`src/rtl/instr_split_queue_pkg.sv`:
```
// Shared field positions and field bundle for the instruction split queue.
package instr_split_queue_pkg;

  localparam int CODE_MSB   = 31;
  localparam int CODE_LSB   = 26;
  localparam int RI_MSB     = 25;
  localparam int RI_LSB     = 21;
  localparam int RJ_MSB     = 20;
  localparam int RJ_LSB     = 16;
  localparam int RK_MSB     = 15;
  localparam int RK_LSB     = 11;
  localparam int FUNC_MSB   = 10;
  localparam int FUNC_LSB   = 0;
  localparam int IMME_2_MSB = 15;
  localparam int IMME_2_LSB = 0;
  localparam int IMME_0_MSB = 25;
  localparam int IMME_0_LSB = 0;

  typedef struct packed {
    logic [5:0]  code;
    logic [4:0]  ri;
    logic [4:0]  rj;
    logic [4:0]  rk;
    logic [10:0] func;
    logic [15:0] imme_2;
    logic [25:0] imme_0;
  } instr_fields_t;

  function automatic instr_fields_t split_instr(input logic [31:0] instr);
    instr_fields_t f;
    f.code   = instr[CODE_MSB:CODE_LSB];
    f.ri     = instr[RI_MSB:RI_LSB];
    f.rj     = instr[RJ_MSB:RJ_LSB];
    f.rk     = instr[RK_MSB:RK_LSB];
    f.func   = instr[FUNC_MSB:FUNC_LSB];
    f.imme_2 = instr[IMME_2_MSB:IMME_2_LSB];
    f.imme_0 = instr[IMME_0_MSB:IMME_0_LSB];
    return f;
  endfunction

endpackage

```
`src/rtl/instr_field_ext.sv`:
```
// Combinational field slicer and immediate extender; all outputs are 0 when not enabled.
module instr_field_ext
  import instr_split_queue_pkg::*;
#(
  parameter int XLEN = 32
) (
  input  logic                i_en,
  input  logic [31:0]         i_instr,
  input  logic                i_sext,
  output instr_fields_t       o_fields,
  output logic [XLEN-1:0]     o_imme_2_ext,
  output logic [XLEN-1:0]     o_imme_0_ext
);

  // Slice the word and build both extended immediates.
  always_comb begin
    o_fields     = '0;
    o_imme_2_ext = '0;
    o_imme_0_ext = '0;
    if (i_en) begin
      o_fields           = split_instr(i_instr);
      o_imme_2_ext       = {XLEN{i_sext & o_fields.imme_2[15]}};
      o_imme_2_ext[15:0] = o_fields.imme_2;
      o_imme_0_ext[27:0] = {o_fields.imme_0, 2'b00};
    end else begin
      o_fields     = '0;
      o_imme_2_ext = '0;
      o_imme_0_ext = '0;
    end
  end

endmodule

```
`src/rtl/instr_split_queue.sv`:
```
// FIFO of raw instruction words whose head is presented as decoded fields.
module instr_split_queue
  import instr_split_queue_pkg::*;
#(
  parameter int DEPTH = 4,
  parameter int XLEN  = 32
) (
  input  logic                       i_clk,
  input  logic                       i_rst_n,
  input  logic                       i_flush,
  input  logic                       i_valid,
  output logic                       o_in_ready,
  input  logic [31:0]                i_instr,
  input  logic                       i_sext,
  output logic                       o_valid,
  input  logic                       i_ready,
  output logic [5:0]                 o_code,
  output logic [4:0]                 o_ri,
  output logic [4:0]                 o_rj,
  output logic [4:0]                 o_rk,
  output logic [10:0]                o_func,
  output logic [15:0]                o_imme_2,
  output logic [25:0]                o_imme_0,
  output logic [XLEN-1:0]            o_imme_2_ext,
  output logic [XLEN-1:0]            o_imme_0_ext,
  output logic [$clog2(DEPTH):0]     o_count
);

  localparam int AW = $clog2(DEPTH);
  localparam int PW = AW + 1;

  logic [31:0]    instr_mem_q [DEPTH];
  logic [DEPTH-1:0] sext_mem_q;
  logic [PW-1:0]  wr_ptr_q, wr_ptr_d;
  logic [PW-1:0]  rd_ptr_q, rd_ptr_d;
  logic           full_s, empty_s, push_s, pop_s;
  instr_fields_t  fields_s;

  // Pointers carry one extra wrap bit so full and empty differ only in the MSB.
  assign empty_s = (wr_ptr_q == rd_ptr_q);
  assign full_s  = (wr_ptr_q[AW-1:0] == rd_ptr_q[AW-1:0]) && (wr_ptr_q[AW] != rd_ptr_q[AW]);
  assign push_s  = i_valid && !full_s;
  assign pop_s   = i_ready && !empty_s;

  // Next-state pointers; flush wins over push and pop.
  always_comb begin
    wr_ptr_d = wr_ptr_q;
    rd_ptr_d = rd_ptr_q;
    if (i_flush) begin
      wr_ptr_d = '0;
      rd_ptr_d = '0;
    end else begin
      if (push_s) begin
        wr_ptr_d = wr_ptr_q + PW'(1);
      end else begin
        wr_ptr_d = wr_ptr_q;
      end
      if (pop_s) begin
        rd_ptr_d = rd_ptr_q + PW'(1);
      end else begin
        rd_ptr_d = rd_ptr_q;
      end
    end
  end

  // Pointer registers.
  always_ff @(posedge i_clk or negedge i_rst_n) begin
    if (!i_rst_n) begin
      wr_ptr_q <= '0;
      rd_ptr_q <= '0;
    end else begin
      wr_ptr_q <= wr_ptr_d;
      rd_ptr_q <= rd_ptr_d;
    end
  end

  // Storage is never reset; validity comes from the pointers alone.
  always_ff @(posedge i_clk) begin
    if (push_s && !i_flush) begin
      instr_mem_q[wr_ptr_q[AW-1:0]] <= i_instr;
      sext_mem_q[wr_ptr_q[AW-1:0]]  <= i_sext;
    end
  end

  instr_field_ext #(.XLEN(XLEN)) u_field_ext (
    .i_en         (!empty_s),
    .i_instr      (instr_mem_q[rd_ptr_q[AW-1:0]]),
    .i_sext       (sext_mem_q[rd_ptr_q[AW-1:0]]),
    .o_fields     (fields_s),
    .o_imme_2_ext (o_imme_2_ext),
    .o_imme_0_ext (o_imme_0_ext)
  );

  assign o_in_ready = !full_s;
  assign o_valid    = !empty_s;
  assign o_count    = wr_ptr_q - rd_ptr_q;
  assign o_code     = fields_s.code;
  assign o_ri       = fields_s.ri;
  assign o_rj       = fields_s.rj;
  assign o_rk       = fields_s.rk;
  assign o_func     = fields_s.func;
  assign o_imme_2   = fields_s.imme_2;
  assign o_imme_0   = fields_s.imme_0;

endmodule
```
`config.mk`:
```
export PLATFORM = ihp-sg13g2
export DESIGN_NAME = instr_split_queue
export DESIGN_NICKNAME = d
export VERILOG_FILES = /design/src/rtl/instr_split_queue_pkg.sv /design/src/rtl/instr_field_ext.sv /design/src/rtl/instr_split_queue.sv
export SDC_FILE = /design/constraint.sdc
export NUM_CORES = 1
export LEC_CHECK = 0
export ABC_AREA = 1
export BUFFER_PORTS_ARGS = -buffer_cell sg13g2_buf_2
export CORE_ASPECT_RATIO = 1.75
export CORE_UTILIZATION = 55
export CTS_BUF_LIST = sg13g2_buf_8
export DETAILED_ROUTE_END_ITERATION = 12
export GPL_TIMING_DRIVEN = 0
export HOLD_SLACK_MARGIN = 0.05
export PLACE_DENSITY_LB_ADDON = 0.2
export SLEW_MARGIN = 5
export SYNTH_ARGS = -nofsm -noshare
export SYNTH_HDL_FRONTEND = slang
export SYNTH_SLANG_ARGS = --single-unit
```
`constraint.sdc`:
```
create_clock -name i_clk -period 1.7 [get_ports i_clk]
set_clock_uncertainty 0.15 [all_clocks]
set_input_delay 0.255 -clock i_clk [delete_from_list [all_inputs] [get_ports i_clk]]
set_output_delay 0.255 -clock i_clk [all_outputs]
set_load 0.02 [all_outputs]
```
==> results of run 1 <==
-- flip-flops by register name (all words and copies together) (netlist names) --
| signal | flops |
|---|---|
| wr_ptr_q | 3 |
| sext_mem_q | 4 |
| instr_mem_q | 128 |
| rd_ptr_q | 3 |
-- timing repair --
item	in CTS	in global routing
gates resized for setup	242	294
hold buffers	35	0
setup endpoints to repair	230	249
pin swaps	37	42
hold endpoints to repair	138	0
setup buffers	27	72
-- synth_stat cells, types with 3 or more instances --
| master | number |
|---|---|
| nand2_1 | 229 |
| dfrbpq_1 | 138 |
| buf_1 | 131 |
| nand3_1 | 106 |
| inv_1 | 75 |
| o21ai_1 | 68 |
| nor2_1 | 40 |
| a21oi_1 | 33 |
| a221oi_1 | 31 |
| buf_8 | 27 |
| nand2_2 | 12 |
| buf_2 | 8 |
| xnor2_1 | 6 |
| nand2b_1 | 4 |
| nand4_1 | 3 |
-- per-stage QoR --
stage	hold slack, ns	setup TNS, ns	worst slack (ns)
after global routing	0.115	-62.23	-0.509
after floorplan	0.118	0	0.155
after CTS	0.0608	-15.30	-0.202
final	0.126	-50.02	-0.452
after detailed placement	0.132	-66.92	-0.713
after global placement	0.126	-30.34	-0.426
-- final timing paths --
| path | startpoint | end | slack, ns | cells past startpoint |
|---|---|---|---|---|
| max in group asynchronous | i_rst_n | rd_ptr_q[2] | 0.98 | 2 |
| worst max-delay path | rd_ptr_q[0] | o_imme_0_ext[14] | -0.45 | 11 |
| worst min register to register | instr_mem_q[3][1] | instr_mem_q[3][1] | 0.14 | 2 |
| min in group asynchronous | i_rst_n | rd_ptr_q[0] | 0.39 | 2 |
| worst max register to register | wr_ptr_q[1] | instr_mem_q[3][6] | -0.26 | 16 |
| worst min-delay path | i_ready | rd_ptr_q[2] | 0.13 | 4 |
-- worst min-delay path, delay by kind of cell --
family                 cells  cell delay (ns)
AND/OR/NAND/NOR            3             0.22
buffers and inverters      1             0.06
-- per-layer routing --
layer	track usage	up-vias
Metal1	-	3987
Metal5	0	-
Metal3	0.203	1417
Metal2	0.446	4924
Metal4	0.0592	78
-- cells by family after synthesis --
logic type                share of synthesized area
AOI/OAI and AO/OA                             0.103
xor gates and xnor gates                    0.00746
buffers and inverters                         0.158
DFF                                           0.496
other                                       0.00107
and+or+nand+nor                               0.235
-- report_power, final --
| group | switching (W) | total (W) | internal, W |
|---|---|---|---|
| clock | 0.00130 | 0.00343 | 0.00213 |
| sequential | 0.000464 | 0.00601 | 0.00555 |
| combinational | 0.00277 | 0.00555 | 0.00277 |
-- cell type report --
cell class	instances	area (sq um)	share of cell area
timing repair buffer	359	6210	0.268
buffer	163	2450	0.105
multi-input combinational	544	5120	0.221
tie	138	1000	0.0432
clock buffer	49	1160	0.0499
sequential	138	6770	0.292
inverter	76	434	0.0187
clock inverter	10	54.4	0.00235
==> metrics.txt, run 1 <==
Metal4 Wirelength 15300 um; Max clock buf depth 3; placed cell area 0.0166 sq mm; CTS sink cnt 138; die width 154 um; DRC Markers 0; top-area cell type share of the netlist area 0.496; first-pass GRT wire length 67500 um; initial antenna violation count 0; CP max stage delay 0.25 ns; YS warnings 1; failing checks max-fanout violations, negative setup slack; commonest cells after routing, fill and taps aside buf_8, buf_2, nand2_1, dfrbpq_1, tiehi; syn_area_per_cell 14.7 sq um; Row Count 54; fin crit share 1.27; Power Total 0.0150 W; largest net degree at the start of global routing 17; 1st-iter DRT viols 1620; Critical Path Sink Type output pin; Cells after Synth 929; Hold Path Class in -> reg; RSZ-0062 raised after global routing true; Total GRT Usage 0.168; cell taking the most area after synthesis dfrbpq_1; I/O pins 181; final wirelength 64800 um; Setup crit start kind flop; delay-heaviest family, CP buffers and inverters; WP buf/inv 7; Filler Cells Inserted 361; cts bufs inserted 49; Final Max Slew Viols 0; Rel. slew slack 0.876; core area 0.0242 sq mm; synthesized flop and latch total 138; Max Used Layer Metal5; cell area after layout 0.0232 sq mm; gp weighted congestion 0.526; Fin. Hold Viols 0; Netlist Area Pre-Place 0.0136 sq mm; ranking of synthesized cells by area dfrbpq_1, nand2_1, nand3_1, buf_1, buf_8; Metal3 wire length 21600 um; tap cells 0; Area growth, synth to finish 70.1%; share of layout cells above drive strength 1 0.379; Leak Pwr 425 nW; worst-margin pin slew 0.310 ns; critical path fanouts, max 7; Final setup violation count 244; fin crit period 2.15 ns; count of cell types in the netlist 28; sequential fraction of the synthesis area 0.496; Reg clk slew, reported paths 0.03 ns; H-tree Lvls 5; Post-layout nets 1507; Final ANT Viol Nets 0; CTS tree built; global route total overflow 0; clock tree root buffer cell buf_8; max-fanout violation count 1; routed vias/inst 7.05; insertion delay to the later sink of the worst-skew pair 0.32 ns; cell area power density 646 mW/mm^2; critical path arrival 1.75 ns; crit path cell chain buf_8, buf_16, buf_16, buf_16, buf_1, o21ai_1, a21oi_1, a221oi_1, nor2_2, buf_2, buf_8; maximum clock rate 0.465 GHz; Slowest-stage cell, CP dfrbpq_2; Max VDD drop 14300 uV; CP Class reg -> out; TritonRoute pass-1 iters 5; WP data required 1.29 ns; Crit path top cell by count buf_16; Port Buffers 174; Main synth FF type dfrbpq_1; final design utilization 0.958; vias in the first global route 8312; Non-Filler Instances 1477; antenna cells 0; die height 243 um; DP HPWL 29700 um; commonest non-fill, non-tap cell in the layout buf_8; max_cap viols 0; die area 0.0375 sq mm; run status finished with violations; Initial Utilization 0.563; Via Count 10400; routed length per instance 43.9 um; dpl cells 1296; final worst slack -0.452 ns; wl on Metal2 27600 um
(Power assumes the default switching activity.)
==> run 2, diff against run 1 <==
--- a/config.mk
+++ b/config.mk
@@ -5,7 +5,6 @@
 export SDC_FILE = /design/constraint.sdc
 export NUM_CORES = 1
 export LEC_CHECK = 0
-export ABC_AREA = 1
 export BUFFER_PORTS_ARGS = -buffer_cell sg13g2_buf_2
 export CORE_ASPECT_RATIO = 1.75
 export CORE_UTILIZATION = 55
@@ -14,7 +13,8 @@
 export GPL_TIMING_DRIVEN = 0
 export HOLD_SLACK_MARGIN = 0.05
 export PLACE_DENSITY_LB_ADDON = 0.2
-export SLEW_MARGIN = 5
+export SKIP_LAST_GASP = 1
+export SLEW_MARGIN = 40
 export SYNTH_ARGS = -nofsm -noshare
 export SYNTH_HDL_FRONTEND = slang
 export SYNTH_SLANG_ARGS = --single-unit
==> metrics.txt, run 2 <==
maximum clock rate 0.527 GHz; final wirelength 38400 um; final design utilization 0.921; Port Buffers 173; worst-margin pin slew 0.242 ns; final worst slack -0.198 ns; fin crit share 1.12; share of layout cells above drive strength 1 0.413; wl on Metal2 21000 um; Setup crit start kind flop; NetSw 0.00309 W; Post-layout nets 1035; Max clock buf depth 3; critical path fanouts, max 8; CP Class reg -> out; Metal4 Wirelength 2920 um; die height 234 um; YS warnings 1; 1st-iter DRT viols 620; Final ANT Viol Nets 0; top-count cell post-synth dfrbpq_1; RSZ-0062 raised after global routing true; Netlist Area Pre-Place 0.0125 sq mm; Switching Fraction 0.234; commonest cells after routing, fill and taps aside buf_8, dfrbpq_1, mux2_1, tiehi, buf_2; area occupied by multi-input gates 0.00454 sq mm; CTS sink cnt 138; Sequential Power Share 0.428; crit path launch rd_ptr_q[1]; Metal3 wire length 14400 um; antenna cells 0; routed vias/inst 6.15; first-pass GRT wire length 45400 um; run status finished with violations; failing checks max-fanout violations, negative setup slack; tap cells 0; WHS Path Cells 3; count of cell types in the netlist 30; Fin. Hold Viols 0; cell area power density 642 mW/mm^2; Final Max Slew Viols 0; gp weighted congestion 0.553; Metal2 Usage GRT 0.319; fin crit period 1.90 ns; Filler Cells Inserted 424; most frequent cells after synthesis dfrbpq_1, mux2_1, buf_1; max-fanout violation count 1; Rel. slew slack 0.903; largest net degree at the start of global routing 17; FF/Latch Area 0.00677 sq mm; core area 0.0223 sq mm; insertion delay to the later sink of the worst-skew pair 0.30 ns; Max VDD drop 8980 uV; Row Count 52; Clock power frac 0.248; Via Count 6185; H-tree Lvls 5; internal power 0.0101 W; DRC Markers 0; R2R Setup Slk -0.08 ns; Leak Pwr 420 nW; number of flip-flops in the largest register 128; vias in the first global route 5773; die width 149 um; routed length per instance 38.2 um; WP data required 1.29 ns; synthesized flop and latch total 138; ranking of synthesized cells by area dfrbpq_1, mux2_1, mux4_1, buf_1, and2_1; critical path arrival 1.49 ns; Main synth FF type dfrbpq_1; sequential fraction of the synthesis area 0.541; global route total overflow 0; Area growth, synth to finish 64.1%; placed cell area 0.0153 sq mm; clock tree root buffer cell buf_8; Final setup violation count 155; die area 0.0349 sq mm; Post-Place Setup Slack -0.607 ns; Comb pwr share 0.323; Critical R2R Launch wr_ptr_q[1]; GR Layer Usage Metal3 0.162; initial antenna violation count 0; Cells after Synth 532; syn_area_per_cell 23.5 sq um; cell area after layout 0.0205 sq mm; Reg clk slew, reported paths 0.03 ns; max_cap viols 0; global route hottest layer Metal2; cell taking the most area after synthesis dfrbpq_1; Initial Utilization 0.561; DP HPWL 20800 um; commonest non-fill, non-tap cell in the layout buf_8; I/O pins 181; worst hold start i_flush; Critical Path Sink Type output pin; worst r2r path cells 8; cts bufs inserted 49; Metal4 GRT Util 0.00773; top-area cell type share of the netlist area 0.541; Total GRT Usage 0.118; TritonRoute pass-1 iters 4; Hold Path Class in -> reg; CTS tree built
==> run 2: cell types whose count changed in the layout (fill, tap and decap cells not counted), sizes merged, moves of 64 or more <==
cell	change
inv	-68
nand3	-104
nand2	-238
o21ai	-64
buf	-108
mux2	+132
==> run 2: layout make-up <==
type / instances / share of cell area
tie cells: 138 / 0.0488
clock inverters: 10 / 0.00265
flip-flops and latches: 138 / 0.330
plain buffers: 135 / 0.0966
repair buffers: 281 / 0.241
multi-input cells: 246 / 0.221
inverters: 8 / 0.00292
clock buffers: 49 / 0.0564
==> run 2: critical path: stages, from the launching register on <==
cell and delay (ns):
dfrbpq_2 0.21, buf_8 0.09, buf_8 0.07, buf_4 0.11
buf_8 0.10, mux4_1 0.16, and2_2 0.12, buf_8 0.09
buf_1 0.09, buf_8 0.08, buf_8 0.07
==> run 2: kinds of logic (layout without fill, tap and decap cells) <==
logic type / Yosys count / after routing / share of synthesized area
other cells: 2 / 138 / 0.00116
xor+xnor: 7 / 7 / 0.00813
mux: 165 / 165 / 0.292
flops: 138 / 138 / 0.541
compound gates: 12 / 12 / 0.00900
simple gates: 62 / 62 / 0.0480
buf+inv: 146 / 483 / 0.101
==> run 2: worst paths after layout <==
path	to
hold / removal	rd_ptr_q[0]
max in group asynchronous	rd_ptr_q[1]
setup reg to reg	instr_mem_q[2][7]
hold reg to reg	instr_mem_q[1][19]
setup / recovery	o_imme_2_ext[21]
min in group asynchronous	rd_ptr_q[0]
==> run 2: what timing repair did <==
action / 4_1_cts / 5_1_grt
pin swaps: 10 / 9
setup endpoints to repair: 225 / 232
setup buffers: 30 / 21
endpoints found under the hold margin: 140 / 0
hold buffers: 37 / 0
gates resized for setup: 195 / 183
==> run 2: per-stage QoR <==
| stage | power [W] | hold WS, ns | TNS (ns) | std cells |
|---|---|---|---|---|
| 3_3_place_gp | 0.00786 | 0.158 | -11.19 | 841 |
| 6_report | 0.0132 | 0.161 | -15.53 | 1005 |
| 3_5_place_dp | 0.00801 | 0.159 | -54.79 | 869 |
| 5_1_grt | 0.0135 | 0.162 | -24.66 | 1005 |
| 2_1_floorplan | 0.00709 | 0.149 | 0 | 668 |
| 4_1_cts | 0.0119 | 0.128 | -9.82 | 992 |
==> run 2: power groups by stage <==
stage	Sequential [W]	Combinational, W	Clock (W)
2_1_floorplan	0.00550	0.00159	0
3_3_place_gp	0.00556	0.00230	0
3_5_place_dp	0.00561	0.00240	0
4_1_cts	0.00558	0.00314	0.00318
5_1_grt	0.00567	0.00442	0.00340
6_report	0.00564	0.00426	0.00327
==> run 2: metal layers <==
metal / share of wire / vias to the layer above
Metal1: - / 2710
Metal2: 0.55 / 3110
Metal3: 0.38 / 359
Metal4: 0.076 / 6
Metal5: 0.0011 / -
==> run 3, diff against run 2 <==
--- a/config.mk
+++ b/config.mk
@@ -13,6 +13,7 @@
 export GPL_TIMING_DRIVEN = 0
 export HOLD_SLACK_MARGIN = 0.05
 export PLACE_DENSITY_LB_ADDON = 0.2
+export SKIP_CTS_REPAIR_TIMING = 1
 export SKIP_LAST_GASP = 1
 export SLEW_MARGIN = 40
 export SYNTH_ARGS = -nofsm -noshare
==> metrics.txt, run 3 (synthesis results as in run 2) <==
Total GRT Usage 0.102; Final Max Slew Viols 0; antenna cells 0; crit path launch rd_ptr_q[2]; clock tree root buffer cell buf_8; vias in the first global route 5263; critical path arrival 1.49 ns; DP HPWL 20800 um; fin crit share 1.12; Max VDD drop 23200 uV; Leak Pwr 443 nW; max_cap viols 0; Row Count 52; reg2reg end instr_mem_q[3][5]; Metal3 wire length 11500 um; CTS sink cnt 138; area occupied by multi-input gates 0.00453 sq mm; insertion delay to the later sink of the worst-skew pair 0.29 ns; maximum clock rate 0.527 GHz; Power Total 0.0117 W; share of layout cells above drive strength 1 0.335; die height 234 um; CP Class reg -> out; wl on Metal2 16300 um; Reg clk slew, reported paths 0.02 ns; final design utilization 0.823; R2R Setup Slk 0.02 ns; FF/Latch Area 0.00677 sq mm; Filler Cells Inserted 757; Initial Utilization 0.561; max-fanout violation count 1; number of flip-flops in the largest register 128; final wirelength 28600 um; final worst slack -0.197 ns; critical path fanouts, max 8; Area growth, synth to finish 46.5%; Hold Path Class in -> reg; CTS tree built; Port Buffers 173; TritonRoute pass-1 iters 4; first-pass GRT wire length 39600 um; Setup crit start kind flop; Final setup violation count 123; worst r2r path cells 10; Critical Path Sink Type output pin; Post-layout nets 1009; die width 149 um; failing checks max-fanout violations, negative setup slack; WHS Path Cells 3; die area 0.0349 sq mm; global route total overflow 0; Via Count 5167; RSZ-0062 raised after global routing true; worst hold slack 0.0655 ns; routed length per instance 29.2 um; Worst Setup EP o_rk[3]; Metal4 Wirelength 842 um; 1st-iter DRT viols 239; commonest cells after routing, fill and taps aside buf_2, dfrbpq_1, mux2_1, tiehi, buf_1; cts bufs inserted 49; initial antenna violation count 0; largest net degree at the start of global routing 17; worst-margin pin slew 0.251 ns; gp weighted congestion 0.553; tap cells 0; H-tree Lvls 5; core area 0.0223 sq mm; I/O pins 181; Rel. slew slack 0.900; Max clock buf depth 3; Critical R2R Launch rd_ptr_q[1]; Final ANT Viol Nets 0; commonest non-fill, non-tap cell in the layout buf_2; DRC Markers 0; run status finished with violations; routed vias/inst 5.28; fin crit period 1.90 ns; WP data required 1.29 ns; Fin. Hold Viols 0; cell area power density 638 mW/mm^2
## run 3: changes by cell type in the layout (fill, tap and decap cells not counted), sizes merged
| cell | before | now |
|---|---|---|
| dlygate4sd3 | 37 | 36 |
| buf | 428 | 403 |
## run 3: how the worst min path moves through the flow
stage,start,endpoint
after CTS,i_flush,wr_ptr_q[0]
after global placement,instr_mem_q[2][25],instr_mem_q[2][25]
after detailed placement,instr_mem_q[1][19],instr_mem_q[1][19]
final,i_valid,wr_ptr_q[0]
after global routing,i_valid,wr_ptr_q[0]
after floorplan,instr_mem_q[1][0],instr_mem_q[1][0]
## run 3: per-layer routing
layer,global-route usage,share of wire,vias up
Metal5,0,0,-
Metal4,0.000644,0.029,0
Metal3,0.151,0.40,109
Metal2,0.267,0.57,2386
Metal1,-,-,2672
## run 3: power by group
| part | total, W | internal (W) | switching (W) |
|---|---|---|---|
| Clock | 0.00317 | 0.00212 | 0.00105 |
| Sequential | 0.00558 | 0.00533 | 0.000254 |
| Combinational | 0.00293 | 0.00165 | 0.00129 |
## run 3: layout make-up
class | count | share of cell area
sequential | 138 | 0.369
timing repair buffer | 253 | 0.179
buffer | 137 | 0.0810
clock buffer | 49 | 0.0631
clock inverter | 10 | 0.00297
tie | 138 | 0.0547
inverter | 8 | 0.00287
multi-input combinational | 246 | 0.247
## run 3: stage by stage
stage                     cell area (sq um)  std cells  TNS, ns  setup WS [ns]
after floorplan                       13500        668        0         0.0488
after detailed placement              15300        869   -54.79         -0.607
after global routing                  18300        979   -19.87         -0.249
final                                 18300        979   -13.03         -0.197
after global placement                15100        841   -11.19         -0.201
after CTS                             16500        928   -83.00         -0.931
## run 3: critical path, cell delays in order, from the launching register on
cell and delay [ns]:
dfrbpq_2 0.18, buf_8 0.07, xor2_1 0.13, nor3_2 0.19, inv_4 0.09, buf_4 0.11
buf_8 0.09, and2_2 0.12, buf_1 0.10, buf_2 0.11
